**config.mk**
```make
export PLATFORM = asap7
export DESIGN_NAME = phase_generator
export DESIGN_NICKNAME = d
export VERILOG_FILES = /design/src/rtl/phase_pkg.sv /design/src/rtl/phase_period_shadow.sv /design/src/rtl/phase_generator.sv
export SDC_FILE = /design/constraint.sdc
export NUM_CORES = 1
export LEC_CHECK = 0
export ABC_AREA = 1
export BUFFER_PORTS_ARGS = -buffer_cell BUFx2_ASAP7_75t_R
export CORE_ASPECT_RATIO = 0.9
export CORE_MARGIN = 1
export CORE_UTILIZATION = 55
export CORNER = TC
export DETAILED_ROUTE_END_ITERATION = 8
export GPL_ROUTABILITY_DRIVEN = 0
export MAX_ROUTING_LAYER = M5
export PLACE_DENSITY = 0.79
export SLEW_MARGIN = 40
export SYNTH_ARGS = -nofsm -noshare
export SYNTH_HDL_FRONTEND = slang
export SYNTH_HIERARCHICAL = 1
export SYNTH_MINIMUM_KEEP_SIZE = 0
export SYNTH_SLANG_ARGS = --single-unit
```
**constraint.sdc**
```tcl
# times in ps, capacitances in fF
create_clock -name clk -period 620 [get_ports clk]
set_clock_uncertainty 15 [all_clocks]
set_input_delay 93 -clock clk [delete_from_list [all_inputs] [get_ports clk]]
set_output_delay 93 -clock clk [all_outputs]
set_load 0.5 [all_outputs]
```
**src/rtl/phase_pkg.sv**
```systemverilog
// Shared constants, state encoding and period range check for the phase generator.
package phase_pkg;

  localparam int unsigned PHASE_CNT_W          = 32;
  localparam int unsigned PHASE_MAX_PERIOD     = 400000000;
  localparam int unsigned PHASE_DEFAULT_PERIOD = 20000000;

  typedef enum logic [1:0] {
    IDLE = 2'd0,
    HIGH = 2'd1,
    LOW  = 2'd2
  } phase_gen_state_t;

  // True when a requested period lies inside the accepted [lo, hi] window.
  function automatic logic phase_period_ok(
    input logic [PHASE_CNT_W-1:0] p,
    input logic [PHASE_CNT_W-1:0] lo,
    input logic [PHASE_CNT_W-1:0] hi
  );
    return (p >= lo) && (p <= hi);
  endfunction

endpackage

```
**src/rtl/phase_period_shadow.sv**
```systemverilog
// Validates period loads, holds the pending period and copies it into the
// active period on each period start.
module phase_period_shadow
  import phase_pkg::*;
#(
  parameter int unsigned MIN_PERIOD     = 400,
  parameter int unsigned MAX_PERIOD     = PHASE_MAX_PERIOD,
  parameter int unsigned DEFAULT_PERIOD = PHASE_DEFAULT_PERIOD
) (
  input  logic                   clk,
  input  logic                   rst_n,
  input  logic                   i_load,
  input  logic [PHASE_CNT_W-1:0] i_period,
  input  logic                   i_apply,
  output logic [PHASE_CNT_W-1:0] o_period_cur,
  output logic                   o_load_err
);

  logic                   w_valid;
  logic [PHASE_CNT_W-1:0] r_pend_val;
  logic                   r_pend;
  logic [PHASE_CNT_W-1:0] r_period_cur;
  logic                   r_load_err;

  assign w_valid = i_load && phase_period_ok(i_period,
                                             PHASE_CNT_W'(MIN_PERIOD),
                                             PHASE_CNT_W'(MAX_PERIOD));

  // A valid load on the start cycle bypasses the pending register so it
  // governs the period that begins right there.
  always_ff @(posedge clk or negedge rst_n) begin
    if (!rst_n) begin
      r_pend_val   <= '0;
      r_pend       <= 1'b0;
      r_period_cur <= PHASE_CNT_W'(DEFAULT_PERIOD);
      r_load_err   <= 1'b0;
    end else begin
      if (i_load) r_load_err <= !w_valid;
      if (i_apply) begin
        r_pend <= 1'b0;
        if (w_valid)     r_period_cur <= i_period;
        else if (r_pend) r_period_cur <= r_pend_val;
      end else if (w_valid) begin
        r_pend     <= 1'b1;
        r_pend_val <= i_period;
      end
    end
  end

  assign o_period_cur = r_period_cur;
  assign o_load_err   = r_load_err;

endmodule

```
**src/rtl/phase_generator.sv**
```systemverilog
// Programmable periodic pulse source with shadowed period updates.
// Optional external resync input enabled by defining PHASE_GEN_SYNC_EN.
module phase_generator
  import phase_pkg::*;
#(
  parameter int unsigned HIGH_CYCLES    = 200,
  parameter int unsigned MIN_PERIOD     = 400,
  parameter int unsigned MAX_PERIOD     = PHASE_MAX_PERIOD,
  parameter int unsigned DEFAULT_PERIOD = PHASE_DEFAULT_PERIOD
) (
  input  logic                   clk,
  input  logic                   rst_n,
  input  logic                   enable,
`ifdef PHASE_GEN_SYNC_EN
  input  logic                   sync_in,
`endif
  input  logic [PHASE_CNT_W-1:0] period_in,
  input  logic                   period_load,
  output logic                   Phase_out,
  output logic                   Phase_start,
  output logic                   active,
  output logic                   load_err,
  output logic [PHASE_CNT_W-1:0] period_cur
);

  phase_gen_state_t       r_state;
  phase_gen_state_t       w_state_nxt;
  logic [PHASE_CNT_W-1:0] r_cnt;
  logic [PHASE_CNT_W-1:0] w_cnt_nxt;
  logic                   w_start;
  logic                   w_sync_rise;
  logic                   r_phase_out;
  logic                   r_phase_start;
  logic                   r_active;

`ifdef PHASE_GEN_SYNC_EN
  logic [2:0] r_sync;

  // Two-flop synchroniser plus a history flop for rising-edge detection.
  always_ff @(posedge clk or negedge rst_n) begin
    if (!rst_n) r_sync <= '0;
    else        r_sync <= {r_sync[1:0], sync_in};
  end

  assign w_sync_rise = r_sync[1] & ~r_sync[2];
`else
  assign w_sync_rise = 1'b0;
`endif

  phase_period_shadow #(
    .MIN_PERIOD     (MIN_PERIOD),
    .MAX_PERIOD     (MAX_PERIOD),
    .DEFAULT_PERIOD (DEFAULT_PERIOD)
  ) u_shadow (
    .clk          (clk),
    .rst_n        (rst_n),
    .i_load       (period_load),
    .i_period     (period_in),
    .i_apply      (w_start),
    .o_period_cur (period_cur),
    .o_load_err   (load_err)
  );

  always_ff @(posedge clk or negedge rst_n) begin
    if (!rst_n) begin
      r_state       <= IDLE;
      r_cnt         <= '0;
      r_phase_out   <= 1'b0;
      r_phase_start <= 1'b0;
      r_active      <= 1'b0;
    end else begin
      r_state       <= w_state_nxt;
      r_cnt         <= w_cnt_nxt;
      r_phase_out   <= (w_state_nxt == HIGH);
      r_phase_start <= w_start;
      r_active      <= (w_state_nxt != IDLE);
    end
  end

  // Next state; w_start marks every period start (rising edge of the output).
  always_comb begin
    w_state_nxt = r_state;
    w_cnt_nxt   = r_cnt + PHASE_CNT_W'(1);
    w_start     = 1'b0;
    if (!enable) begin
      w_state_nxt = IDLE;
      w_cnt_nxt   = '0;
    end else if (w_sync_rise || (r_state == IDLE)) begin
      w_state_nxt = HIGH;
      w_cnt_nxt   = '0;
      w_start     = 1'b1;
    end else begin
      case (r_state)
        HIGH: begin
          if (r_cnt == PHASE_CNT_W'(HIGH_CYCLES - 1)) w_state_nxt = LOW;
        end
        LOW: begin
          if (r_cnt == period_cur - PHASE_CNT_W'(1)) begin
            w_state_nxt = HIGH;
            w_cnt_nxt   = '0;
            w_start     = 1'b1;
          end
        end
        default: begin
          w_state_nxt = IDLE;
          w_cnt_nxt   = '0;
        end
      endcase
    end
  end

  assign Phase_out   = r_phase_out;
  assign Phase_start = r_phase_start;
  assign active      = r_active;

endmodule
```
==> flow_summary.json, run 1 <==
{
  "design.core.area_sq_um": 197.9,
  "cts_made_buffers": 9,
  "cap_violations": 0,
  "p_leak_nw": 86.30,
  "antenna_cells": 0,
  "maxSlewViolCount": 0,
  "path_clk_slew_ps": 31,
  "synth_area_sq_um": 111.7,
  "clk-insertion-delay-late_ps": 69,
  "place_area_sq_um": 122.6,
  "fin_crit_sh": 0.8964,
  "final_nets": 1074,
  "drive_gt1_frac": 0.1783,
  "grt_util_m4": 0.02680,
  "cp_slowest_cell": "DFFASRHQNx1",
  "synth-seq-cells": 102,
  "max_stage_delay_ps": 60,
  "critPathRequiredTime_ps": 668,
  "grt_use_m2": 0.2335,
  "grt_busiest_layer": "M2",
  "overflow": 0,
  "critPathLaunchType": "register",
  "setup_tns_ps": 0,
  "mostFrequentLayoutCell": "NAND2x1",
  "avgSynthCellArea_sq_um": 0.1282,
  "r2r_end": "u_shadow/r_pend_val[5]$_DFFE_PN0P_",
  "grt_pass1_vias": 6630,
  "cts_setup_buffers": 0,
  "ant_nets": 0,
  "crit_path_max_fanout": 61,
  "cts_root_buffer": "BUFx4",
  "ys_seq_area_frac": 0.3463,
  "rsz0062_at_grt": "false",
  "drt_pass1_iterations": 3,
  "fmax_mhz": 1799,
  "p_per_area_nw_per_um2": 6081,
  "maxSlewHeadroom": 0.5598,
  "period_needed_ps": 555.7,
  "nFillCells": 1109,
  "grt_first_pass_wirelength_um": 3209,
  "port_buffers": 71,
  "pwr-share-seq": 0.259,
  "worst-setup-path-type": "register to register",
  "worst_pin_slew_ps": 140.9,
  "rr_worst_depth": 17,
  "htreeDepth": 3,
  "cp.arrival_ps": 604,
  "multi_input_area_sq_um": 63.73,
  "hpwl_um": 1567,
  "p_clk_frac": 0.146,
  "vias": 7217,
  "area_growth_pct": 12.56,
  "cts_buffer_depth": 2,
  "dieArea_sq_um": 264.1,
  "rows": 49,
  "crit_buf_inv": 3,
  "worstReg2RegStart": "u_shadow/o_period_cur[8]$_DFFE_PN1P_",
  "die_y_um": 15.52,
  "drc": 0,
  "irDropWorstVdd_v": 0.002214,
  "finalSetupViolations": 0,
  "hold_violations": 0,
  "post_drt_via_cell_ratio": 6.325,
  "swShare": 0.4834,
  "grt_max_degree": 62,
  "drt-total-wl_um": 1964,
  "yosysUniqueCellTypes": 32,
  "drt_iter0_markers": 108,
  "comb_power_share": 0.596,
  "final_cell_area_sq_um": 125.7,
  "status": "completed",
  "synthArstFlopShare": 1.000,
  "clkSinkCount": 102,
  "cts_tree": "built",
  "cp-end-kind": "register",
  "die_w_um": 17.02,
  "r2r_slack_ps": 64,
  "synthCells": 871,
  "grt_util_m3": 0.1817,
  "synth_flop_cell": "DFFASRHQNx1",
  "yosys_warnings": 33,
  "crit_family": "simple AND/OR/NAND/NOR gates",
  "ios": 72,
  "wl_per_cell_um": 1.721,
  "p_int_uw": 394.7,
  "initial_utilization": 0.5642,
  "hold_class": "input port to asynchronous set/reset pin",
  "p_switching_uw": 369.5,
  "mostFrequentLayoutCells": "176 x NAND2x1, 154 x INVx1, 115 x OAI21x1, 102 x DFFASRHQNx1, 102 x TIEHIx1",
  "regArea_sq_um": 38.67,
  "path_cells": "INVx1 -> NOR2x2 -> NAND2x1 -> NOR2x1 -> NAND2x2 -> NOR2x1 -> NAND2x1 -> OAI21x1 -> NAND3x1 -> NOR3x1 -> AOI21x1 -> NOR2x1 -> INVx1 -> NAND2x2 -> BUFx6f -> NAND2x1 -> OAI21x1",
  "grt_use_total": 0.1222
}
stage by stage:
| stage | instances | setup slack, ps | hold slack (ps) | total power, mW | utilization |
|---|---|---|---|---|---|
| floorplan | 971 | 140.4 | 51.33 | 0.5865 | - |
| detailed placement | 1120 | 79.49 | 56.15 | 0.6576 | 0.6195 |
| global placement | 1120 | 85.03 | 55.58 | 0.6543 | 0.6195 |
| global route | 1141 | 40.42 | 9.615 | 0.7967 | 0.6351 |
| CTS | 1136 | 75.33 | 22.76 | 0.7669 | 0.6294 |
| finish | 1141 | 64.26 | 13.99 | 0.7643 | 0.6351 |
logic make-up after synthesis:
logic type	share of synthesized area
xor+xnor	0.07770
other cells	0.0007835
compound gates	0.1858
buf+inv	0.08214
flops	0.3463
simple gates	0.3073
routing by layer:
layer	wire length [um]	part of all wire
M2	813	0.41
M3	955	0.49
M4	153	0.078
M5	41	0.021
M6	0	0
M7	0	0
power groups by stage:
stage	clock [mW]	combinational, mW	sequential, mW
detailed placement	0	0.455	0.203
CTS	0.113	0.456	0.198
floorplan	0	0.385	0.202
global placement	0	0.452	0.202
finish	0.111	0.455	0.198
global route	0.118	0.480	0.199
layout make-up:
cell class                 count  share of cell area
clock buffer                  10            0.008701
clock inverter                 6            0.006845
inverter                     156             0.05452
multi-input combinational    584              0.5071
sequential                   102              0.3077
tap                           98             0.02274
tie                          102             0.03550
timing repair buffer          83             0.05696
registers in the layout (all words and copies together), names as in the netlist:
| name | count |
|---|---|
| r_cnt | 32 |
| u_shadow/o_period_cur | 32 |
| u_shadow/r_pend_val | 32 |
| Phase_out | 1 |
| Phase_start | 1 |
| active | 1 |
| r_state | 1 |
| u_shadow/o_load_err | 1 |
| u_shadow/r_pend | 1 |
timing repair:
action	4_1_cts	5_1_grt
hold endpoints to repair	0	6
hold buffers	0	1
resized for setup	0	0
worst max-delay path by stage:
| stage | from | end | depth (start not counted) |
|---|---|---|---|
| floorplan | u_shadow/o_period_cur[0]$_DFFE_PN0P_ | u_shadow/o_period_cur[15]$_DFFE_PN0P_ | 17 |
| global placement | u_shadow/o_period_cur[7]$_DFFE_PN0P_ | u_shadow/r_pend_val[4]$_DFFE_PN0P_ | 18 |
| detailed placement | u_shadow/o_period_cur[7]$_DFFE_PN0P_ | u_shadow/r_pend_val[5]$_DFFE_PN0P_ | 18 |
| CTS | u_shadow/o_period_cur[7]$_DFFE_PN0P_ | u_shadow/r_pend_val[5]$_DFFE_PN0P_ | 18 |
| global route | u_shadow/o_period_cur[8]$_DFFE_PN1P_ | u_shadow/r_pend_val[3]$_DFFE_PN0P_ | 17 |
| finish | u_shadow/o_period_cur[8]$_DFFE_PN1P_ | u_shadow/r_pend_val[5]$_DFFE_PN0P_ | 17 |
worst register-to-register path, stage by stage, from the launching register on:
cell	delay, ps
DFFASRHQNx1	60
INVx1	33
NOR2x2	27
NAND2x1	27
NOR2x1	34
NAND2x2	31
NOR2x1	24
NAND2x1	19
OAI21x1	14
NAND3x1	20
NOR3x1	18
AOI21x1	35
NOR2x1	34
INVx1	27
NAND2x2	12
BUFx6f	43
NAND2x1	60
OAI21x1	16
cell usage after synthesis (4+ instances only):
| cell type | count | share of area |
|---|---|---|
| NAND2x1 | 176 | 0.14 |
| AOI21x1 | 51 | 0.053 |
| NAND2x2 | 4 | 0.0052 |
| AND4x1 | 4 | 0.0037 |
| OR3x1 | 5 | 0.0039 |
| OAI21x1 | 115 | 0.12 |
| XOR2x2 | 41 | 0.059 |
| INVx1 | 154 | 0.060 |
| BUFx2 | 15 | 0.0098 |
| NOR3x1 | 11 | 0.016 |
| AND3x1 | 6 | 0.0047 |
| BUFx3 | 9 | 0.0071 |
| DFFASRHQNx1 | 102 | 0.35 |
| NAND3x1 | 19 | 0.027 |
| NOR2x1 | 94 | 0.074 |
| OR4x1 | 5 | 0.0046 |
| XNOR2x2 | 12 | 0.017 |
| AND2x2 | 13 | 0.010 |
| NOR2x2 | 6 | 0.0078 |
| AO21x1 | 8 | 0.0063 |
Power figures use the tool's default switching activity.
==> run 2, diff against run 1 <==
RECOVER_POWER = 100   (was unset)
==> flow_summary.json, run 2 (synthesis gave the netlist of run 1 again) <==
{
  "hpwl_um": 1567,
  "rsz0062_at_grt": "false",
  "die_y_um": 15.52,
  "wl_per_cell_um": 1.726,
  "vias": 7250,
  "max_stage_delay_ps": 61,
  "fmax_mhz": 1756,
  "cts_buffer_depth": 2,
  "critPathRequiredTime_ps": 669,
  "crit_path_max_fanout": 61,
  "p_leak_nw": 84.18,
  "fin_cells": 1141,
  "m3WireLength_um": 962,
  "cts_resized": 0,
  "cts_made_buffers": 9,
  "cts_root_buffer": "BUFx4",
  "dp.cells": 1120,
  "drt-total-wl_um": 1969,
  "drive_gt1_frac": 0.1755,
  "cp.arrival_ps": 618,
  "path_clk_slew_ps": 32,
  "cp-end-kind": "register",
  "hold_class": "input port to asynchronous set/reset pin",
  "grt_first_pass_wirelength_um": 3209,
  "hold_violations": 0,
  "ant_nets": 0,
  "post_drt_via_cell_ratio": 6.354,
  "final_cell_area_sq_um": 124.6,
  "drt_pass1_iterations": 3,
  "port_buffers": 71,
  "p_per_area_nw_per_um2": 6098,
  "period_needed_ps": 569.4,
  "mostFrequentLayoutCells": "177 x NAND2x1, 154 x INVx1, 115 x OAI21x1, 102 x DFFASRHQNx1, 102 x TIEHIx1",
  "maxSlewHeadroom": 0.2926,
  "clkSinkCount": 102,
  "critPathLaunchType": "register",
  "clk-insertion-delay-late_ps": 69,
  "crit_buf_inv": 3,
  "drt_iter0_markers": 104,
  "mostFrequentLayoutCell": "NAND2x1",
  "rows": 49,
  "grt_pass1_vias": 6630,
  "wl_m4_um": 156,
  "finalSetupViolations": 0,
  "overflow": 0,
  "worst_pin_slew_ps": 226.4,
  "die_w_um": 17.02,
  "cp_slowest_cell": "DFFASRHQNx1",
  "crit_family": "simple AND/OR/NAND/NOR gates",
  "irDropWorstVdd_v": 0.002204,
  "initial_utilization": 0.5642,
  "final_nets": 1074,
  "design.core.area_sq_um": 197.9,
  "cts_tree": "built",
  "grt_max_degree": 62,
  "status": "completed",
  "nFillCells": 1115,
  "antenna_cells": 0,
  "cts_setup_buffers": 0,
  "top_layer": "M5",
  "maxSlewViolCount": 0,
  "wl_m2_um": 807,
  "setup_ws_ps": 50.63,
  "setup_tns_ps": 0,
  "grt_use_total": 0.1222,
  "area_growth_pct": 11.58,
  "cap_violations": 0,
  "fin_crit_sh": 0.9183,
  "path_cells": "INVx1 -> NOR2x2 -> NAND2x2 -> NOR2x1 -> NAND2x1 -> NOR2x1 -> NAND2x1 -> OAI21x1 -> NAND3x1 -> NOR3x1 -> AOI21x1 -> NOR2x1 -> INVx1 -> NAND2x2 -> BUFx6f -> NAND2x1 -> OAI21x1",
  "place_ws_ps": 79.49,
  "htreeDepth": 3,
  "dieArea_sq_um": 264.1,
  "place_area_sq_um": 122.6,
  "ios": 72,
  "worst-setup-path-type": "register to register",
  "drc": 0
}
==> run 2: final cells by class <==
class                   instances  area [sq um]  share of cell area
clock inverters                 6        0.8602            0.006905
well taps                      98         2.858             0.02294
repair buffers                 83         6.313             0.05067
tie cells                     102         4.461             0.03581
clock buffers                  10         1.094            0.008777
inverters                     156         6.853             0.05500
multi-input cells             584         63.48              0.5095
flip-flops and latches        102         38.67              0.3104
==> run 2: metal layers <==
| layer | vias up | track usage |
|---|---|---|
| M1 | 2912 | - |
| M2 | 4006 | 0.2335 |
| M3 | 286 | 0.1817 |
| M4 | 46 | 0.02680 |
| M5 | 0 | 0.01908 |
| M6 | 0 | - |
| M7 | - | - |
==> run 2: path summary, 6_finish.rpt <==
kind | cells after the start | end | startpoint | slack [ps]
max | 17 | u_shadow/r_pend_val[5]$_DFFE_PN0P_ | u_shadow/o_period_cur[3]$_DFFE_PN0P_ | 51
min | 2 | r_cnt[28]$_DFF_PN0_ | rst_n | 15
max reg2reg | 17 | u_shadow/r_pend_val[5]$_DFFE_PN0P_ | u_shadow/o_period_cur[3]$_DFFE_PN0P_ | 51
min reg2reg | 3 | u_shadow/o_period_cur[16]$_DFFE_PN1P_ | u_shadow/r_pend_val[16]$_DFFE_PN0P_ | 53
max in group asynchronous | 4 | u_shadow/o_period_cur[13]$_DFFE_PN1P_ | rst_n | 360
min in group clk | 3 | u_shadow/r_pend_val[25]$_DFFE_PN0P_ | period_in[25] | 26
==> run 2: what timing repair did <==
item | CTS | global route
hold buffers | 0 | 1
endpoints found under the hold margin | 0 | 6
endpoints found under the setup margin | 0 | 0
==> run 2: per-stage QoR <==
step / utilization / hold WS (ps) / power, mW
floorplan: - / 51.33 / 0.5865
global placement: 0.6195 / 55.58 / 0.6543
detailed placement: 0.6195 / 56.15 / 0.6576
CTS: 0.6294 / 22.76 / 0.7669
global route: 0.6296 / 11.76 / 0.7925
finish: 0.6296 / 14.98 / 0.7598
==> run 2: report_power, final <==
part	total, mW	switching [mW]	internal (mW)
Clock	0.111	0.0728	0.0384
Combinational	0.451	0.284	0.167
Sequential	0.198	0.0101	0.187
==> run 3, diff against run 2 <==
RECOVER_POWER = 25   (was 100)
SKIP_LAST_GASP = 1   (was unset)
==> flow_summary.json, run 3 (synthesis gave the netlist of run 1 again) <==
{
  "total_power_uw": 763.4,
  "mostFrequentLayoutCells": "176 x NAND2x1, 154 x INVx1, 115 x OAI21x1, 102 x DFFASRHQNx1, 102 x TIEHIx1",
  "path_clk_slew_ps": 31,
  "initial_utilization": 0.5642,
  "maxSlewViolCount": 0,
  "p_per_area_nw_per_um2": 6093,
  "area_growth_pct": 12.21,
  "clk-insertion-delay-late_ps": 69,
  "cts_made_buffers": 9,
  "port_buffers": 71,
  "cts_buffer_depth": 2,
  "comb_power_share": 0.595,
  "drc": 0,
  "grt_first_pass_wirelength_um": 3209,
  "drt_iter0_markers": 104,
  "cts_resized": 0,
  "hold_class": "input port to asynchronous set/reset pin",
  "wl_m4_um": 161,
  "p_clk_frac": 0.146,
  "nFillCells": 1109,
  "clkSinkCount": 102,
  "dieArea_sq_um": 264.1,
  "rsz0062_at_grt": "false",
  "cp-end-kind": "register",
  "critPathRequiredTime_ps": 668,
  "cts_tree": "built",
  "grt_pass1_vias": 6630,
  "irDropWorstVdd_v": 0.002214,
  "grt_max_degree": 62,
  "period_needed_ps": 554.0,
  "m3WireLength_um": 958,
  "place_ws_ps": 79.49,
  "dp.cells": 1120,
  "top_layer": "M5",
  "swShare": 0.4838,
  "final_cell_area_sq_um": 125.3,
  "cap_violations": 0,
  "drt_pass1_iterations": 3,
  "final_nets": 1074,
  "hold_violations": 0,
  "wl_m2_um": 807,
  "antenna_cells": 0,
  "setup_tns_ps": 0,
  "maxSlewHeadroom": 0.2921,
  "die_w_um": 17.02,
  "mostFrequentLayoutCell": "NAND2x1",
  "fin_cells": 1141,
  "die_y_um": 15.52,
  "rows": 49,
  "p_leak_nw": 85.58,
  "critPathLaunchType": "register",
  "p_int_uw": 393.9,
  "drt-total-wl_um": 1969,
  "vias": 7258,
  "htreeDepth": 3,
  "ant_nets": 0,
  "fmax_mhz": 1805,
  "drive_gt1_frac": 0.1783,
  "cts_root_buffer": "BUFx4",
  "finalSetupViolations": 0,
  "place_area_sq_um": 122.6,
  "ios": 72,
  "setup_ws_ps": 65.97,
  "cts_hold_buf": 0,
  "worst-setup-path-type": "register to register",
  "overflow": 0,
  "design.core.area_sq_um": 197.9,
  "worst_pin_slew_ps": 226.5,
  "crit_path_max_fanout": 61,
  "status": "completed",
  "cp.arrival_ps": 602,
  "pwr-share-seq": 0.259,
  "p_switching_uw": 369.4,
  "cts_setup_buffers": 0,
  "fin_crit_sh": 0.8936,
  "hpwl_um": 1567,
  "grt_use_total": 0.1222,
  "post_drt_via_cell_ratio": 6.361,
  "wl_per_cell_um": 1.726
}
run 3: worst paths after layout:
check,endpoint,slack (ps),from,cells after the start
min in group clk,u_shadow/r_pend_val[25]$_DFFE_PN0P_,26,period_in[25],3
worst max register to register,u_shadow/r_pend_val[5]$_DFFE_PN0P_,66,u_shadow/o_period_cur[8]$_DFFE_PN1P_,17
worst min-delay path,r_cnt[28]$_DFF_PN0_,15,rst_n,2
worst max-delay path,u_shadow/r_pend_val[5]$_DFFE_PN0P_,66,u_shadow/o_period_cur[8]$_DFFE_PN1P_,17
max in group asynchronous,u_shadow/o_period_cur[8]$_DFFE_PN1P_,389,rst_n,3
worst min register to register,u_shadow/o_period_cur[16]$_DFFE_PN1P_,52,u_shadow/r_pend_val[16]$_DFFE_PN0P_,3
run 3: area by class of cell:
type                       count  area [sq um]  share of cell area
tie                          102         4.461             0.03561
tap                           98         2.858             0.02281
multi-input combinational    584         63.73              0.5087
inverter                     156         6.853             0.05470
clock inverter                 6        0.8602            0.006866
sequential                   102         38.67              0.3086
timing repair buffer          83         6.765             0.05400
clock buffer                  10         1.094            0.008728
run 3: critical path, stage by stage (launching register included):
cell and delay (ps):
DFFASRHQNx1 60, INVx1 33, NOR2x2 27, NAND2x1 27
NOR2x1 34, NAND2x2 31, NOR2x1 24, NAND2x1 18
OAI21x1 14, NAND3x1 20, NOR3x1 18, AOI21x1 35
NOR2x1 34, INVx1 27, NAND2x2 12, BUFx6f 45
NAND2x1 35, OAI21x1 16
run 3: per-layer routing:
layer / vias up / track usage
M4: 46 / 0.02680
M3: 317 / 0.1817
M1: 2911 / -
M2: 3984 / 0.2335
M6: 0 / -
M7: - / -
M5: 0 / 0.01908
run 3: metrics by stage:
step	hold slack, ps	utilization
floorplan	51.33	-
global placement	55.58	0.6195
detailed placement	56.15	0.6195
CTS	22.76	0.6294
global route	11.76	0.6331
finish	15.36	0.6331
run 3: power by group through the flow:
stage,clock [mW],sequential (mW),combinational (mW)
final,0.112,0.198,0.454
after global routing,0.118,0.199,0.479
after CTS,0.113,0.198,0.456
after detailed placement,0,0.203,0.455
after global placement,0,0.202,0.452
after floorplan,0,0.202,0.385
